--- config.mk ---
export PLATFORM = asap7
export DESIGN_NAME = uart_tx_fifo
export DESIGN_NICKNAME = d
export VERILOG_FILES = /design/src/rtl/uart_tx_fifo.sv
export SDC_FILE = /design/constraint.sdc
export NUM_CORES = 1
export LEC_CHECK = 0
export ABC_CLOCK_PERIOD_IN_PS = 280
export BUFFER_PORTS_ARGS = -buffer_cell BUFx2_ASAP7_75t_R
export CAP_MARGIN = 20
export CORE_ASPECT_RATIO = 0.9
export CORE_UTILIZATION = 30
export CORNER = TC
export DETAILED_ROUTE_END_ITERATION = 10
export PLACE_DENSITY = 0.55
export SYNTH_ARGS = -nofsm -noshare
export SYNTH_HDL_FRONTEND = slang
export SYNTH_SLANG_ARGS = --single-unit
--- constraint.sdc ---
# times in ps, capacitances in fF
create_clock -name clk -period 280 [get_ports clk]
set_input_delay 28 -clock clk [delete_from_list [all_inputs] [get_ports clk]]
set_output_delay 28 -clock clk [all_outputs]
set_load 2 [all_outputs]
--- src/rtl/uart_tx_fifo.sv ---
`timescale 1ns/1ps
// uart_tx_fifo: FIFO-buffered 8N1 UART transmitter paced by an external baud generator.
// Define UART_TX_PARITY_EN to insert an even-parity bit after data bit 7.
module uart_tx_fifo #(
  parameter int FIFO_AW = 2
) (
  input  logic       clk,
  input  logic       rst_n,
  input  logic [7:0] tx_data,
  input  logic       tx_valid,
  output logic       tx_ready,
  input  logic       clk_bps,
  output logic       bps_start,
  output logic       rs232_tx,
  output logic       busy
);

  localparam int                 DEPTH     = 1 << FIFO_AW;
  localparam logic [FIFO_AW:0]   C_FULL    = {1'b1, {FIFO_AW{1'b0}}};
  localparam logic [FIFO_AW:0]   C_CNT_ONE = (FIFO_AW+1)'(1);
  localparam logic [FIFO_AW-1:0] C_PTR_ONE = FIFO_AW'(1);

  localparam logic [2:0] S_IDLE   = 3'd0;
  localparam logic [2:0] S_WAIT   = 3'd1;
  localparam logic [2:0] S_START  = 3'd2;
  localparam logic [2:0] S_DATA   = 3'd3;
`ifdef UART_TX_PARITY_EN
  localparam logic [2:0] S_PARITY = 3'd4;
`endif
  localparam logic [2:0] S_STOP   = 3'd5;
  localparam logic [2:0] S_DONE   = 3'd6;

  logic [7:0]         r_mem [DEPTH];
  logic [FIFO_AW-1:0] r_wr_ptr;
  logic [FIFO_AW-1:0] r_rd_ptr;
  logic [FIFO_AW:0]   r_count;
  logic               r_tx_ready;
  logic [2:0]         r_state;
  logic [7:0]         r_shift;
  logic [2:0]         r_bit_cnt;
  logic               r_bps_start;
  logic               r_tx;
`ifdef UART_TX_PARITY_EN
  logic               r_parity;
`endif

  logic               w_push;
  logic               w_pop;
  logic               w_empty;
  logic [FIFO_AW:0]   w_count_next;

  assign w_empty = (r_count == '0);
  assign w_push  = tx_valid && r_tx_ready;
  // DONE pops directly so back-to-back frames keep bps_start low for a single cycle.
  assign w_pop   = ((r_state == S_IDLE) || (r_state == S_DONE)) && !w_empty;

  always_comb begin
    w_count_next = r_count;
    case ({w_push, w_pop})
      2'b10:   w_count_next = r_count + C_CNT_ONE;
      2'b01:   w_count_next = r_count - C_CNT_ONE;
      default: w_count_next = r_count;
    endcase
  end

  always_ff @(posedge clk) begin
    if (w_push) begin
      r_mem[r_wr_ptr] <= tx_data;
    end
  end

  always_ff @(posedge clk or negedge rst_n) begin
    if (!rst_n) begin
      r_wr_ptr   <= '0;
      r_rd_ptr   <= '0;
      r_count    <= '0;
      r_tx_ready <= 1'b1;
    end else begin
      if (w_push) begin
        r_wr_ptr <= r_wr_ptr + C_PTR_ONE;
      end
      if (w_pop) begin
        r_rd_ptr <= r_rd_ptr + C_PTR_ONE;
      end
      r_count    <= w_count_next;
      r_tx_ready <= (w_count_next != C_FULL);
    end
  end

  always_ff @(posedge clk or negedge rst_n) begin
    if (!rst_n) begin
      r_state     <= S_IDLE;
      r_shift     <= '0;
      r_bit_cnt   <= '0;
      r_bps_start <= 1'b0;
      r_tx        <= 1'b1;
`ifdef UART_TX_PARITY_EN
      r_parity    <= 1'b0;
`endif
    end else begin
      case (r_state)
        S_IDLE, S_DONE: begin
          r_bps_start <= w_pop;
          r_state     <= w_pop ? S_WAIT : S_IDLE;
          if (w_pop) begin
            r_shift  <= r_mem[r_rd_ptr];
`ifdef UART_TX_PARITY_EN
            r_parity <= ^r_mem[r_rd_ptr];
`endif
          end
        end
        S_WAIT: begin
          if (clk_bps) begin
            r_tx    <= 1'b0;
            r_state <= S_START;
          end
        end
        S_START: begin
          if (clk_bps) begin
            r_tx      <= r_shift[0];
            r_shift   <= {1'b0, r_shift[7:1]};
            r_bit_cnt <= '0;
            r_state   <= S_DATA;
          end
        end
        S_DATA: begin
          if (clk_bps) begin
            if (r_bit_cnt == 3'd7) begin
`ifdef UART_TX_PARITY_EN
              r_tx    <= r_parity;
              r_state <= S_PARITY;
`else
              r_tx    <= 1'b1;
              r_state <= S_STOP;
`endif
            end else begin
              r_tx      <= r_shift[0];
              r_shift   <= {1'b0, r_shift[7:1]};
              r_bit_cnt <= r_bit_cnt + 3'd1;
            end
          end
        end
`ifdef UART_TX_PARITY_EN
        S_PARITY: begin
          if (clk_bps) begin
            r_tx    <= 1'b1;
            r_state <= S_STOP;
          end
        end
`endif
        S_STOP: begin
          if (clk_bps) begin
            r_bps_start <= 1'b0;
            r_state     <= S_DONE;
          end
        end
        default: begin
          r_state     <= S_IDLE;
          r_bps_start <= 1'b0;
          r_tx        <= 1'b1;
        end
      endcase
    end
  end

  assign tx_ready  = r_tx_ready;
  assign bps_start = r_bps_start;
  assign rs232_tx  = r_tx;
  assign busy      = (r_state != S_IDLE) || !w_empty;

endmodule
--- asap7_excerpts/config.mk ---
# From asap7/config.mk (excerpt)
# A value set with ?= is a default, which the design's own settings replace.
export DONT_USE_CELLS          = *x1p*_ASAP7* *xp*_ASAP7*
export DONT_USE_CELLS          += SDF* ICG*
export IO_PLACER_H             ?= M4
export IO_PLACER_V             ?= M5
export MIN_ROUTING_LAYER       ?= M2
export MIN_CLK_ROUTING_LAYER   ?= M4
export MAX_ROUTING_LAYER       ?= M7
--- asap7_excerpts/tech.lef ---
# From asap7/lef/asap7_tech_1x_201209.lef (excerpt)
LAYER M1
  TYPE ROUTING ;
  DIRECTION VERTICAL ;
  PITCH 0.036 ;
  WIDTH 0.018 ;
END M1
LAYER M2
  TYPE ROUTING ;
  DIRECTION HORIZONTAL ;
  WIDTH 0.018 ;
  PITCH 0.045 0.036 ;
END M2
LAYER M3
  TYPE ROUTING ;
  DIRECTION VERTICAL ;
  PITCH 0.036 ;
  WIDTH 0.018 ;
END M3
LAYER M4
  TYPE ROUTING ;
  DIRECTION HORIZONTAL ;
  PITCH 0.048 ;
  WIDTH 0.024 ;
END M4
LAYER M5
  TYPE ROUTING ;
  DIRECTION VERTICAL ;
  PITCH 0.048 ;
  WIDTH 0.024 ;
END M5
LAYER M6
  TYPE ROUTING ;
  DIRECTION HORIZONTAL ;
  PITCH 0.064 ;
  WIDTH 0.032 ;
END M6
LAYER M7
  TYPE ROUTING ;
  DIRECTION VERTICAL ;
  PITCH 0.064 ;
  WIDTH 0.032 ;
  TYPE ROUTING ;
  DIRECTION VERTICAL ;
END M7
# From asap7/lef/asap7sc7p5t_28_R_1x_220121a.lef (excerpt)
SITE asap7sc7p5t
  CLASS CORE ;
  SIZE 0.054 BY 0.270 ;
END asap7sc7p5t
--- asap7_excerpts/setRC.tcl ---
# From asap7/setRC.tcl (excerpt)
# kohm/um and fF/um, for estimates until the routed wires are extracted.
set_layer_rc -layer M2 -resistance 4.62311E-02 -capacitance 1.84542E-01
set_layer_rc -layer M3 -resistance 3.63251E-02 -capacitance 1.53955E-01
set_layer_rc -layer M4 -resistance 2.03083E-02 -capacitance 1.89434E-01
set_layer_rc -layer M5 -resistance 1.93005E-02 -capacitance 1.71593E-01
set_layer_rc -layer M6 -resistance 1.18619E-02 -capacitance 1.76146E-01
set_layer_rc -layer M7 -resistance 1.25311E-02 -capacitance 1.47030E-01
set_wire_rc -signal -resistance 3.23151E-02 -capacitance 1.73323E-01
set_wire_rc -clock -resistance 5.13971E-02 -capacitance 1.44549E-01
--- asap7_excerpts/cells.lib ---
/* Parts of the Liberty data used for synthesis and timing (excerpt, values as in the source).
   Cells: for some kinds of gate, the type with the most total area after synthesis of run 1. It
   also covers part of the worst setup path after layout of run 1. Some of that path's arcs have
   their delay table, with only the index points near the path's slews and loads. All files have the
   units and conditions of the first. Everything else is left out. */
/* asap7/lib/NLDM/asap7sc7p5t_INVBUF_RVT_TT_nldm_220122.lib.gz */
library (asap7sc7p5t_INVBUF_RVT_TT_nldm_211120) {
  delay_model : table_lookup;
  capacitive_load_unit (1,ff);
  leakage_power_unit : "1pW";
  time_unit : "1ps";
  voltage_unit : "1V";
  nom_temperature : 25;
  nom_voltage : 0.7;
  operating_conditions (PVT_0P7V_25C) {
    process : 1;
    temperature : 25;
    voltage : 0.7;
  }
  lu_table_template (delay_template_7x7_x1) {
    variable_1 : input_net_transition;
    variable_2 : total_output_net_capacitance;
  }
  cell (BUFx2_ASAP7_75t_R) {
    area : 0.0729;
    pin (Y) {
      direction : output;
      function : "A";
      max_capacitance : 92.16;
      timing () {
        related_pin : "A";
        timing_sense : positive_unate;
        timing_type : combinational;
        cell_fall (delay_template_7x7_x1) {
          index_1 ("5, 10");
          index_2 ("1.44, 2.88");
          values ( \
            "18.469, 21.5177", \
            "20.1543, 23.2247" \
          );
        }
      }
    }
    pin (A) {
      direction : input;
      capacitance : 0.534279;
    }
  }
  cell (INVx1_ASAP7_75t_R) {
    area : 0.04374;
    pin (Y) {
      direction : output;
      function : "!A";
      max_capacitance : 46.08;
      timing () {
        related_pin : "A";
        timing_sense : negative_unate;
        timing_type : combinational;
        cell_fall (delay_template_7x7_x1) {
          index_1 ("10, 20, 40");
          index_2 ("0.72, 1.44");
          values ( \
            "7.71302, 10.1596", \
            "10.1061, 13.3743", \
            "13.269, 17.8226" \
          );
        }
      }
    }
    pin (A) {
      direction : input;
      capacitance : 0.619928;
    }
  }
}
/* asap7/lib/NLDM/asap7sc7p5t_OA_RVT_TT_nldm_211120.lib.gz */
library (asap7sc7p5t_OA_RVT_TT_nldm_211120) {
  cell (OA21x2_ASAP7_75t_R) {
    area : 0.10206;
    leakage_power () {
      value : 177.822;
    }
    pin (Y) {
      direction : output;
      function : "(A1 * B) + (A2 * B)";
      max_capacitance : 92.16;
    }
    pin (A1) {
      direction : input;
      capacitance : 0.554684;
    }
    pin (A2) {
      direction : input;
      capacitance : 0.584891;
    }
    pin (B) {
      direction : input;
      capacitance : 0.572654;
    }
  }
}
/* asap7/lib/NLDM/asap7sc7p5t_SEQ_RVT_TT_nldm_220123.lib */
library (asap7sc7p5t_SEQ_RVT_TT_nldm_220123) {
  lu_table_template (delay_template_7x7) {
    variable_1 : input_net_transition;
    variable_2 : total_output_net_capacitance;
  }
  cell (DFFASRHQNx1_ASAP7_75t_R) {
    area : 0.37908;
    pin (QN) {
      direction : output;
      function : "IQN";
      max_capacitance : 46.08;
      timing () {
        related_pin : "CLK";
        timing_sense : non_unate;
        timing_type : rising_edge;
        cell_rise (delay_template_7x7) {
          index_1 ("10, 20, 40");
          index_2 ("1.44, 2.88, 5.76, 11.52");
          values ( \
            "58.1956, 66.7304, 80.8384, 105.117", \
            "61.5683, 70.0939, 84.197, 108.496", \
            "67.1315, 75.668, 89.7751, 114.05" \
          );
        }
      }
    }
    pin (CLK) {
      direction : input;
      capacitance : 0.462899;
    }
    pin (D) {
      direction : input;
      capacitance : 0.561679;
    }
    pin (RESETN) {
      direction : input;
      capacitance : 0.73979;
    }
    pin (SETN) {
      direction : input;
      capacitance : 1.07945;
    }
    ff (IQN,IQNN) {
      clear : "!SETN";
      clocked_on : "CLK";
      next_state : "!D";
      preset : "!RESETN";
    }
  }
  cell (DFFHQNx1_ASAP7_75t_R) {
    area : 0.2916;
    leakage_power () {
      value : 229.737;
    }
    pin (QN) {
      direction : output;
      function : "IQN";
      max_capacitance : 46.08;
    }
    pin (CLK) {
      direction : input;
      capacitance : 0.474736;
    }
    pin (D) {
      direction : input;
      capacitance : 0.558822;
    }
    ff (IQN,IQNN) {
      clocked_on : "CLK";
      next_state : "!D";
    }
  }
}
/* asap7/lib/NLDM/asap7sc7p5t_SIMPLE_RVT_TT_nldm_211120.lib.gz */
library (asap7sc7p5t_SIMPLE_RVT_TT_nldm_211120) {
  lu_table_template (delay_template_7x7_x1) {
    variable_1 : input_net_transition;
    variable_2 : total_output_net_capacitance;
  }
  cell (AND3x1_ASAP7_75t_R) {
    area : 0.08748;
    leakage_power () {
      value : 100.76;
    }
    pin (Y) {
      direction : output;
      function : "(A * B * C)";
      max_capacitance : 46.08;
      timing () {
        related_pin : "C";
        timing_sense : positive_unate;
        timing_type : combinational;
        cell_rise (delay_template_7x7_x1) {
          index_1 ("40, 80");
          index_2 ("2.88, 5.76, 11.52");
          values ( \
            "39.3041, 51.1692, 74.0579", \
            "43.9505, 56.0574, 79.0223" \
          );
        }
      }
    }
    pin (A) {
      direction : input;
      capacitance : 0.589755;
    }
    pin (B) {
      direction : input;
      capacitance : 0.553015;
    }
    pin (C) {
      direction : input;
      capacitance : 0.55229;
    }
  }
  cell (AND4x1_ASAP7_75t_R) {
    area : 0.10206;
    pin (Y) {
      direction : output;
      function : "(A * B * C * D)";
      max_capacitance : 46.08;
      timing () {
        related_pin : "D";
        timing_sense : positive_unate;
        timing_type : combinational;
        cell_rise (delay_template_7x7_x1) {
          index_1 ("20, 40, 80");
          index_2 ("0.72, 1.44");
          values ( \
            "32.0554, 36.2086", \
            "34.6562, 38.8643", \
            "38.5655, 42.8539" \
          );
        }
      }
    }
    pin (A) {
      direction : input;
      capacitance : 0.59462;
    }
    pin (B) {
      direction : input;
      capacitance : 0.552521;
    }
    pin (C) {
      direction : input;
      capacitance : 0.549304;
    }
    pin (D) {
      direction : input;
      capacitance : 0.567779;
    }
  }
  cell (NAND2x1_ASAP7_75t_R) {
    area : 0.08748;
    leakage_power () {
      value : 91.2355;
    }
    pin (Y) {
      direction : output;
      function : "(!A) + (!B)";
      max_capacitance : 46.08;
    }
    pin (A) {
      direction : input;
      capacitance : 0.990183;
    }
    pin (B) {
      direction : input;
      capacitance : 0.990331;
    }
  }
}
### Use of the excerpt's cells after synthesis of run 1

Instances and area
* DFFHQNx1: number 32, total area 9.331 um^2
* DFFASRHQNx1: number 24, total area 9.098 um^2
* OA21x2: number 31, total area 3.164 um^2
* NAND2x1: number 30, total area 2.624 um^2
* AND3x1: number 22, total area 1.925 um^2
* INVx1: number 24, total area 1.050 um^2
* AND4x1: number 3, total area 0.306 um^2
* BUFx2: number 2, total area 0.146 um^2
* other types (25): number 134, total area 14.580 um^2
* total: number 302, total area 42.224 um^2

### Slew, load and delay along the final worst setup path of run 1

With extracted wires. A load is pins plus wire; the timer also models wire resistance, so a delay can differ from the table's value at that load.

* kind: reg-to-output
* clock arrival at the launching flip-flop: 60.3 ps

Arcs
* DFFASRHQNx1: pins CLK to QN, transitions rise to rise, input wire delay 0.0 ps, input transition 31.8 ps, load capacitance 2.95 fF, cell delay 73.5 ps
* AND3x1: pins C to Y, transitions rise to rise, input wire delay 0.5 ps, input transition 40.5 ps, load capacitance 3.02 fF, cell delay 39.8 ps
* AND4x1: pins D to Y, transitions rise to rise, input wire delay 0.2 ps, input transition 33.2 ps, load capacitance 1.14 fF, cell delay 36.2 ps
* INVx1: pins A to Y, transitions rise to fall, input wire delay 0.2 ps, input transition 18.4 ps, load capacitance 0.54 fF, cell delay 9.0 ps
* BUFx2: pins A to Y, transitions fall to fall, input wire delay 0.0 ps, input transition 8.8 ps, load capacitance 2.10 fF, cell delay 21.1 ps

* arrival: 240.9 ps
* data required time: 252.0 ps
* slack: 11.1 ps

==> flow_summary.toml, run 1 <==
[power]
power_switching_share = 0.3478
p_leak_nw = 35.53
pwr-share-comb = 0.483
p_sw_uw = 451.5
report.power.total_mw = 1.298
p_int_uw = 846.8
seqPwrFrac = 0.388
ir_drop_mv = 5.681
clkPwrFrac = 0.128
powerDensity_nw_per_um2 = 26670

[worst_setup_path]
worst_setup_path_start_kind = "register"
cp_data_arrival_time_ps = 241
worstSetupPathType = "register to output pin"
r2r_cells = 4
critPathMaxFanout = 4
crit_path_end_kind = "output pin"
crit_required_ps = 252

[floorplanning]
ios = 16
core_area_um2 = 138.1
fp.dieW_um = 14.51
rows = 41
die_area_um2 = 192.3
initial_core_util = 0.3058
die_h_um = 13.26

[finish]
seq_area_um2 = 18.43
nets = 369
layout_common_cells = "DFFHQNx1 (32), OA21x2 (31), NAND2x1 (30)"
syn2layout_area_growth_pct = 15.30
final_common_cell = "DFFHQNx1"
layout-drive-gt1-share = 0.3771
multi_input_area_um2 = 20.72
fin_cells = 440
utilization = 0.3526
diodes = 0
fillers = 663

[placement]
place_inst = 418
gp_congestion = 0.5342
hpwl_um = 511.4
port_buffers = 15

[sta]
finalCritPeriodShare = 0.9605
worst_pin_slew_ps = 101.4
setup_tns_ps = 0
setup_viol = 0
fin_hold_ws_ps = 2.135
min_period_ps = 268.9
fmax_mhz = 3718
hold_viol_final = 0
rsz0062_at_grt = "no"
max_slew_margin = 0.6831
drv_slew = 0
finClkSkew_ps = 4.670

[logic_synthesis]
syn_inst = 302
synth_top_flop_cell = "DFFHQNx1"
ys_warn_count = 1
syn_area_um2 = 42.22
synth_seq_cells = 56
synth_area_per_cell_um2 = 0.1398
yosysSeqAreaShare = 0.4365
yosys-top-cells-area = "DFFHQNx1 (22%), DFFASRHQNx1 (22%), OA21x2 (7.5%)"
synth.distinct_cells = 33
post-synth-top-area-fraction = 0.2210
synth_top_area_cell = "DFFHQNx1"
synthArstFlopShare = 0.4286

[clock_network]
numCtsBuffers = 5
clock_latency_ps = 61
cts_root_buf = "BUFx4"
clockBufferDepth = 2
clkTransAtPathRegs_ps = 32
ctsResizeCount = 0
htree_levels = 2
cts_tree = "done"
cts_sinks = 56

[drt]
first_pass_iters = 4
avgRoutedWirePerCell_um = 1.661
num_vias = 2757
ant_nets = 0
drt_iter0_markers = 105
viasPerCell = 6.266
drc_errors = 0
totalWireLength_um = 731

[global_routing]
overflow = 0
grt_first_pass_wirelength_um = 1232
grt_max_degree = 23
first_global_vias = 2516
grt_usage = 0.04918

[run_status]
outcome = "complete, no violations"

[hold_path]
hold_path_class = "input pin to asynchronous set/reset pin"

[run]
drv_cap = 0
[worst paths after layout]
check,slack (ps),start,to
hold / removal,2,rst_n,tx_ready
max in group asynchronous,201,rst_n,r_shift[7]
setup reg to reg,20,r_state[1],r_shift[7]
min in group clk,5,tx_data[4],r_mem[0][4]
hold reg to reg,63,r_mem[2][2],r_mem[2][2]
setup / recovery,11,r_count[2],busy
[kinds of logic (layout without fill, tap and decap cells)]
| group | after synthesis | after routing | synth area share |
|---|---|---|---|
| AOI/OAI and AO/OA | 88 | 88 | 0.2320 |
| other | 1 | 24 | 0.001036 |
| DFF | 56 | 56 | 0.4365 |
| and+or+nand+nor | 104 | 104 | 0.2279 |
| xor gates and xnor gates | 8 | 8 | 0.03073 |
| buffers and inverters | 45 | 78 | 0.07182 |
[state kept, by name (all words and copies together), names as in the netlist]
name       count
r_mem         32
r_shift        8
r_bit_cnt      3
r_count        3
r_state        3
r_rd_ptr       2
r_wr_ptr       2
bps_start      1
rs232_tx       1
tx_ready       1
[repair_timing]
action / CTS / global route
setup buffers: 0 / 2
hold endpoints to repair: 56 / 0
hold buffers: 12 / 0
setup endpoints to repair: 0 / 1
[synthesized netlist by cell type, types with 2 or more instances]
cell         instances
DFFHQNx1            32
OA21x2              31
NAND2x1             30
DFFASRHQNx1         24
INVx1               24
AND3x1              22
OR2x2               17
OAI21x1             15
AO21x1              14
BUFx3               13
NOR2x1              10
AND2x2               8
AO21x2               8
AO221x1              8
OR4x1                7
XNOR2x2              7
OA211x2              5
AOI21x1              4
BUFx6f               4
AND4x1               3
BUFx2                2
INVx2                2
OR3x1                2
[stage by stage]
step | setup WS [ps] | cell area, um2
2_1_floorplan | 44.21 | 43.23
3_3_place_gp | 27.29 | 46.16
3_5_place_dp | 21.80 | 46.16
4_1_cts | 3.967 | 48.51
5_1_grt | 1.468 | 48.68
6_report | 11.06 | 48.68
[layer usage]
metal | part of all wire | global-route usage | up-vias | routed length, um
M1 | - | - | 1104 | -
M2 | 0.50 | 0.1318 | 1559 | 364
M3 | 0.43 | 0.08378 | 83 | 316
M4 | 0.052 | 0.01566 | 11 | 38
M5 | 0.015 | 0.01157 | 0 | 11
M6 | 0 | 0 | 0 | 0
M7 | 0 | 0 | - | 0
[power groups by stage]
stage                     combinational, mW  clock, mW  sequential, mW
after floorplan                       0.568          0           0.505
after global placement                0.621          0           0.515
final                                 0.628      0.166           0.504
after CTS                             0.628      0.170           0.506
after detailed placement              0.622          0           0.516
after global routing                  0.666      0.178           0.513
[critical path, stage by stage (launching register included)]
cell and delay [ps]:
DFFASRHQNx1 74, AND3x1 40, AND4x1 36, INVx1 9, BUFx2 21
[layout make-up]
| cell class | instances | area share |
|---|---|---|
| multi-input combinational | 200 | 0.4256 |
| sequential | 56 | 0.3786 |
| timing repair buffer | 44 | 0.07098 |
| tap | 82 | 0.04912 |
| inverter | 26 | 0.02396 |
| clock buffer | 7 | 0.02366 |
| tie | 24 | 0.02156 |
| clock inverter | 1 | 0.006589 |
No activity file was read; power rests on OpenSTA's default activity.
==> run 2, diff against run 1 <==
- GPL_TIMING_DRIVEN: not set -> 0
==> flow_summary.toml, run 2 (synthesis gave the netlist of run 1 again) <==
[power]
powerDensity_nw_per_um2 = 26390
p_leak_nw = 36.88
ir_drop_mv = 5.455

[global_routing]
overflow = 0
grt_first_pass_wirelength_um = 1249
grt_usage = 0.04986
first_global_vias = 2550
grt_max_degree = 23

[hold_path]
hold_path_class = "input pin to register"

[drt]
avgRoutedWirePerCell_um = 1.704
drt_iter0_markers = 43
drc_errors = 0
wl_m2_um = 379
first_pass_iters = 3
ant_nets = 0
wl_m4_um = 46
totalWireLength_um = 765
num_vias = 2777
viasPerCell = 6.185
dr_wl_m3_um = 329

[finish]
nets = 378
top_regs = "r_mem (32), r_shift (8)"
layout-drive-gt1-share = 0.3951
fin_cells = 449
layout_common_cells = "DFFHQNx1 (32), OA21x2 (31), NAND2x1 (30), BUFx2 (30)"
top_register = "r_mem"
diodes = 0
largest_reg_flops = 32
utilization = 0.3570
final_common_cell = "DFFHQNx1"
syn2layout_area_growth_pct = 16.75

[floorplanning]
core_area_um2 = 138.1
fp.dieW_um = 14.51
die_area_um2 = 192.3
initial_core_util = 0.3058
die_h_um = 13.26
rows = 41
ios = 16

[sta]
setup_viol = 0
hold_viol_final = 0
max_slew_margin = 0.6777
finClkSkew_ps = 5.418
finalCritPeriodShare = 0.9536
setup_tns_ps = 0
fmax_mhz = 3745
min_period_ps = 267.0
worst_pin_slew_ps = 103.1
rsz0062_at_grt = "no"
fin_hold_ws_ps = 3.840
drv_slew = 0

[worst_setup_path]
cp_data_arrival_time_ps = 239
critPathMaxFanout = 7
worstSetupPathType = "register to output pin"
worst_setup_path_start_kind = "register"
crit_required_ps = 252
crit_path_end_kind = "output pin"

[run_status]
outcome = "complete, no violations"

[placement]
place_inst = 422
hpwl_um = 538.7
port_buffers = 15
gp_congestion = 0.5229

[clock_network]
cts_root_buf = "BUFx4"
clockBufferDepth = 2
cts_sinks = 56
clock_latency_ps = 62
htree_levels = 2
clkTransAtPathRegs_ps = 34
numCtsBuffers = 5
cts_tree = "done"

[run]
drv_cap = 0
## run 2: worst paths after layout
check	from	end	slack [ps]	depth (start not counted)
min	tx_data[3]	r_mem[0][3]	4	3
max in group asynchronous	rst_n	r_shift[4]	185	6
max	r_count[0]	busy	13	5
min in group asynchronous	rst_n	tx_ready	17	5
min reg2reg	r_mem[3][4]	r_mem[3][4]	63	2
max reg2reg	r_state[1]	r_state[2]	26	6
## run 2: metal layers
metal,vias to the layer above,share of wire,track usage
M5,0,0.013,0.01007
M3,83,0.43,0.08567
M2,1560,0.50,0.1337
M1,1123,-,-
M4,11,0.060,0.01628
M6,0,0,0
M7,-,0,0
## run 2: critical path: stages (launching register included)
cell and delay, ps:
DFFASRHQNx1 63, BUFx6f 22, AND3x4 29, AND4x1 31
INVx1 9, BUFx2 21
## run 2: layout make-up
cell class	instances	area, um2
multi-input combinational	200	20.83
tap	82	2.391
fill	653	88.79
timing repair buffer	35	2.639
sequential	56	18.43
tie	24	1.050
clock buffer	6	0.7144
clock inverter	2	0.2187
inverter	26	1.166
buffer	18	1.852
## run 2: what timing repair did
item / 4_1_cts / 5_1_grt
hold endpoints to repair: 56 / 2
resized for setup: 2 / 1
hold buffers: 12 / 2
endpoints found under the setup margin: 1 / 1
cloned: 0 / 0
setup buffers: 1 / 5
## run 2: metrics by stage
step           power (mW)  instance area, um2  setup WS (ps)
2_1_floorplan       1.073               43.23          44.21
3_3_place_gp        1.147               46.71          23.84
3_5_place_dp        1.150               46.71          25.79
4_1_cts             1.290               48.68         0.3808
5_1_grt             1.355               49.30          3.457
6_report            1.301               49.30          13.00
## run 2: report_power, final
group	total, mW	switching, mW	internal [mW]	leakage (nW)
registers	0.503	0.0854	0.418	11.4
clock network	0.135	0.0822	0.0526	1.19
logic	0.663	0.296	0.367	24.3
==> run 3, diff against run 2 <==
- REMOVE_ABC_BUFFERS: not set -> 1
==> flow_summary.toml, run 3 (synthesis gave the netlist of run 1 again) <==
[run_status]
outcome = "complete, no violations"

[power]
report.power.total_mw = 1.310
clkPwrFrac = 0.145
seqPwrFrac = 0.386
power_switching_share = 0.3446
ir_drop_mv = 4.514
pwr-share-comb = 0.469
p_int_uw = 858.8
p_leak_nw = 35.04
powerDensity_nw_per_um2 = 27200
p_sw_uw = 451.6

[worst_setup_path]
r2r_cells = 4
crit_required_ps = 252
worst_setup_path_start_kind = "register"
reg2reg_to = "r_mem[0][5]"
crit_path_max_incr_delay_ps = 75
endpoint = "busy"
r2r_start = "tx_ready"
crit_family = "flip-flops"
ff2ff_setup_slack_ps = 18
critPathMaxFanout = 4
cp_num_cells = 4
path_buf_inv = 2
cp_data_arrival_time_ps = 240
worstPathCellList = "AND3x1, AND4x1, INVx1, BUFx2"
startpoint = "r_count[2]"
crit_path_end_kind = "output pin"
worstSetupPathType = "register to output pin"
slowest_stage = "DFFASRHQNx1"

[global_routing]
overflow = 0
grt_usage = 0.04832
grt_first_pass_wirelength_um = 1207
grt_max_degree = 23
first_global_vias = 2459

[finish]
largest_reg_flops = 32
top_regs = "r_mem (32), r_shift (8)"
syn2layout_area_growth_pct = 14.12
final_common_cell = "DFFHQNx1"
diodes = 0
nets = 363
seq_area_um2 = 18.43
top_register = "r_mem"
fillers = 647
multi_input_area_um2 = 20.72
layout-drive-gt1-share = 0.3693
layout_common_cells = "DFFHQNx1 (32), OA21x2 (31), NAND2x1 (30)"
stdcell_area_um2 = 48.19

[drt]
viasPerCell = 6.297
first_pass_iters = 3
drt_iter0_markers = 35
avgRoutedWirePerCell_um = 1.707
drc_errors = 0
totalWireLength_um = 741
ant_nets = 0
num_vias = 2733

[clock_network]
numCtsBuffers = 5
clkTransAtPathRegs_ps = 31
htree_levels = 2
clockBufferDepth = 2
clock_latency_ps = 61
cts_sinks = 56
cts_tree = "done"
cts_root_buf = "BUFx4"

[placement]
gp_congestion = 0.5305
dp_worst_setup_slack_ps = -24.83
hpwl_um = 473.8
placedInstanceArea_um2 = 44.85
port_buffers = 15

[sta]
hold_viol_final = 0
finClkSkew_ps = 4.442
setup_tns_ps = 0
max_slew_margin = 0.5022
finalCritPeriodShare = 0.9575
setup_slack_ps = 11.89
fin_hold_ws_ps = 4.331
min_period_ps = 268.1
setup_viol = 0
drv_slew = 0
worst_pin_slew_ps = 159.3
rsz0062_at_grt = "no"
fmax_mhz = 3730

[floorplanning]
rows = 41
core_area_um2 = 138.1
die_area_um2 = 192.3
fp.dieW_um = 14.51
die_h_um = 13.26
initial_core_util = 0.3058
ios = 16

[run]
drv_cap = 0

[hold_path]
hold_path_class = "input pin to register"
## run 3: cell type report
type | count | area share
clock buffer | 8 | 0.03116
tap | 82 | 0.04962
tie | 24 | 0.02179
multi-input combinational | 200 | 0.4300
sequential | 56 | 0.3825
timing repair buffer | 38 | 0.06051
inverter | 26 | 0.02451
## run 3: through the flow
stage	instances	util
global route	434	0.3490
CTS	433	0.3484
finish	434	0.3490
floorplan	306	-
global placement	403	0.3248
detailed placement	403	0.3248
## run 3: tightest hold or removal path, delay by kind of cell
family,cells,cell delay [ps]
AND/OR/NAND/NOR,2,38
buffers and inverters,1,17
## run 3: timing repair
item / 4_1_cts / 5_1_grt
hold buffers: 12 / 1
endpoints found under the setup margin: 13 / 0
endpoints found under the hold margin: 56 / 1
setup buffers: 10 / 0
gates resized for setup: 1 / 0
## run 3: layer usage
layer  routed length, um  track usage
M2                   335       0.1244
M3                   340      0.08725
M4                    52      0.01525
M5                    12      0.01050
M6                     0            0
M7                     0            0
## run 3: how the worst min path moves through the flow
stage               startpoint          to  slack [ps]  cells past startpoint
detailed placement       rst_n  r_count[1]          49                      1
CTS                      rst_n    tx_ready           1                      4
global route           clk_bps  r_state[1]           1                      3
finish                 clk_bps  r_state[1]           4                      3
floorplan                rst_n    rs232_tx           1                      0
global placement         rst_n  r_count[1]          51                      1
## run 3: power groups by stage
| stage | combinational, mW | sequential, mW | clock (mW) |
|---|---|---|---|
| after floorplan | 0.504 | 0.529 | 0 |
| after CTS | 0.618 | 0.506 | 0.193 |
| final | 0.614 | 0.506 | 0.191 |
| after global routing | 0.648 | 0.515 | 0.198 |
| after detailed placement | 0.563 | 0.545 | 0 |
| after global placement | 0.559 | 0.544 | 0 |
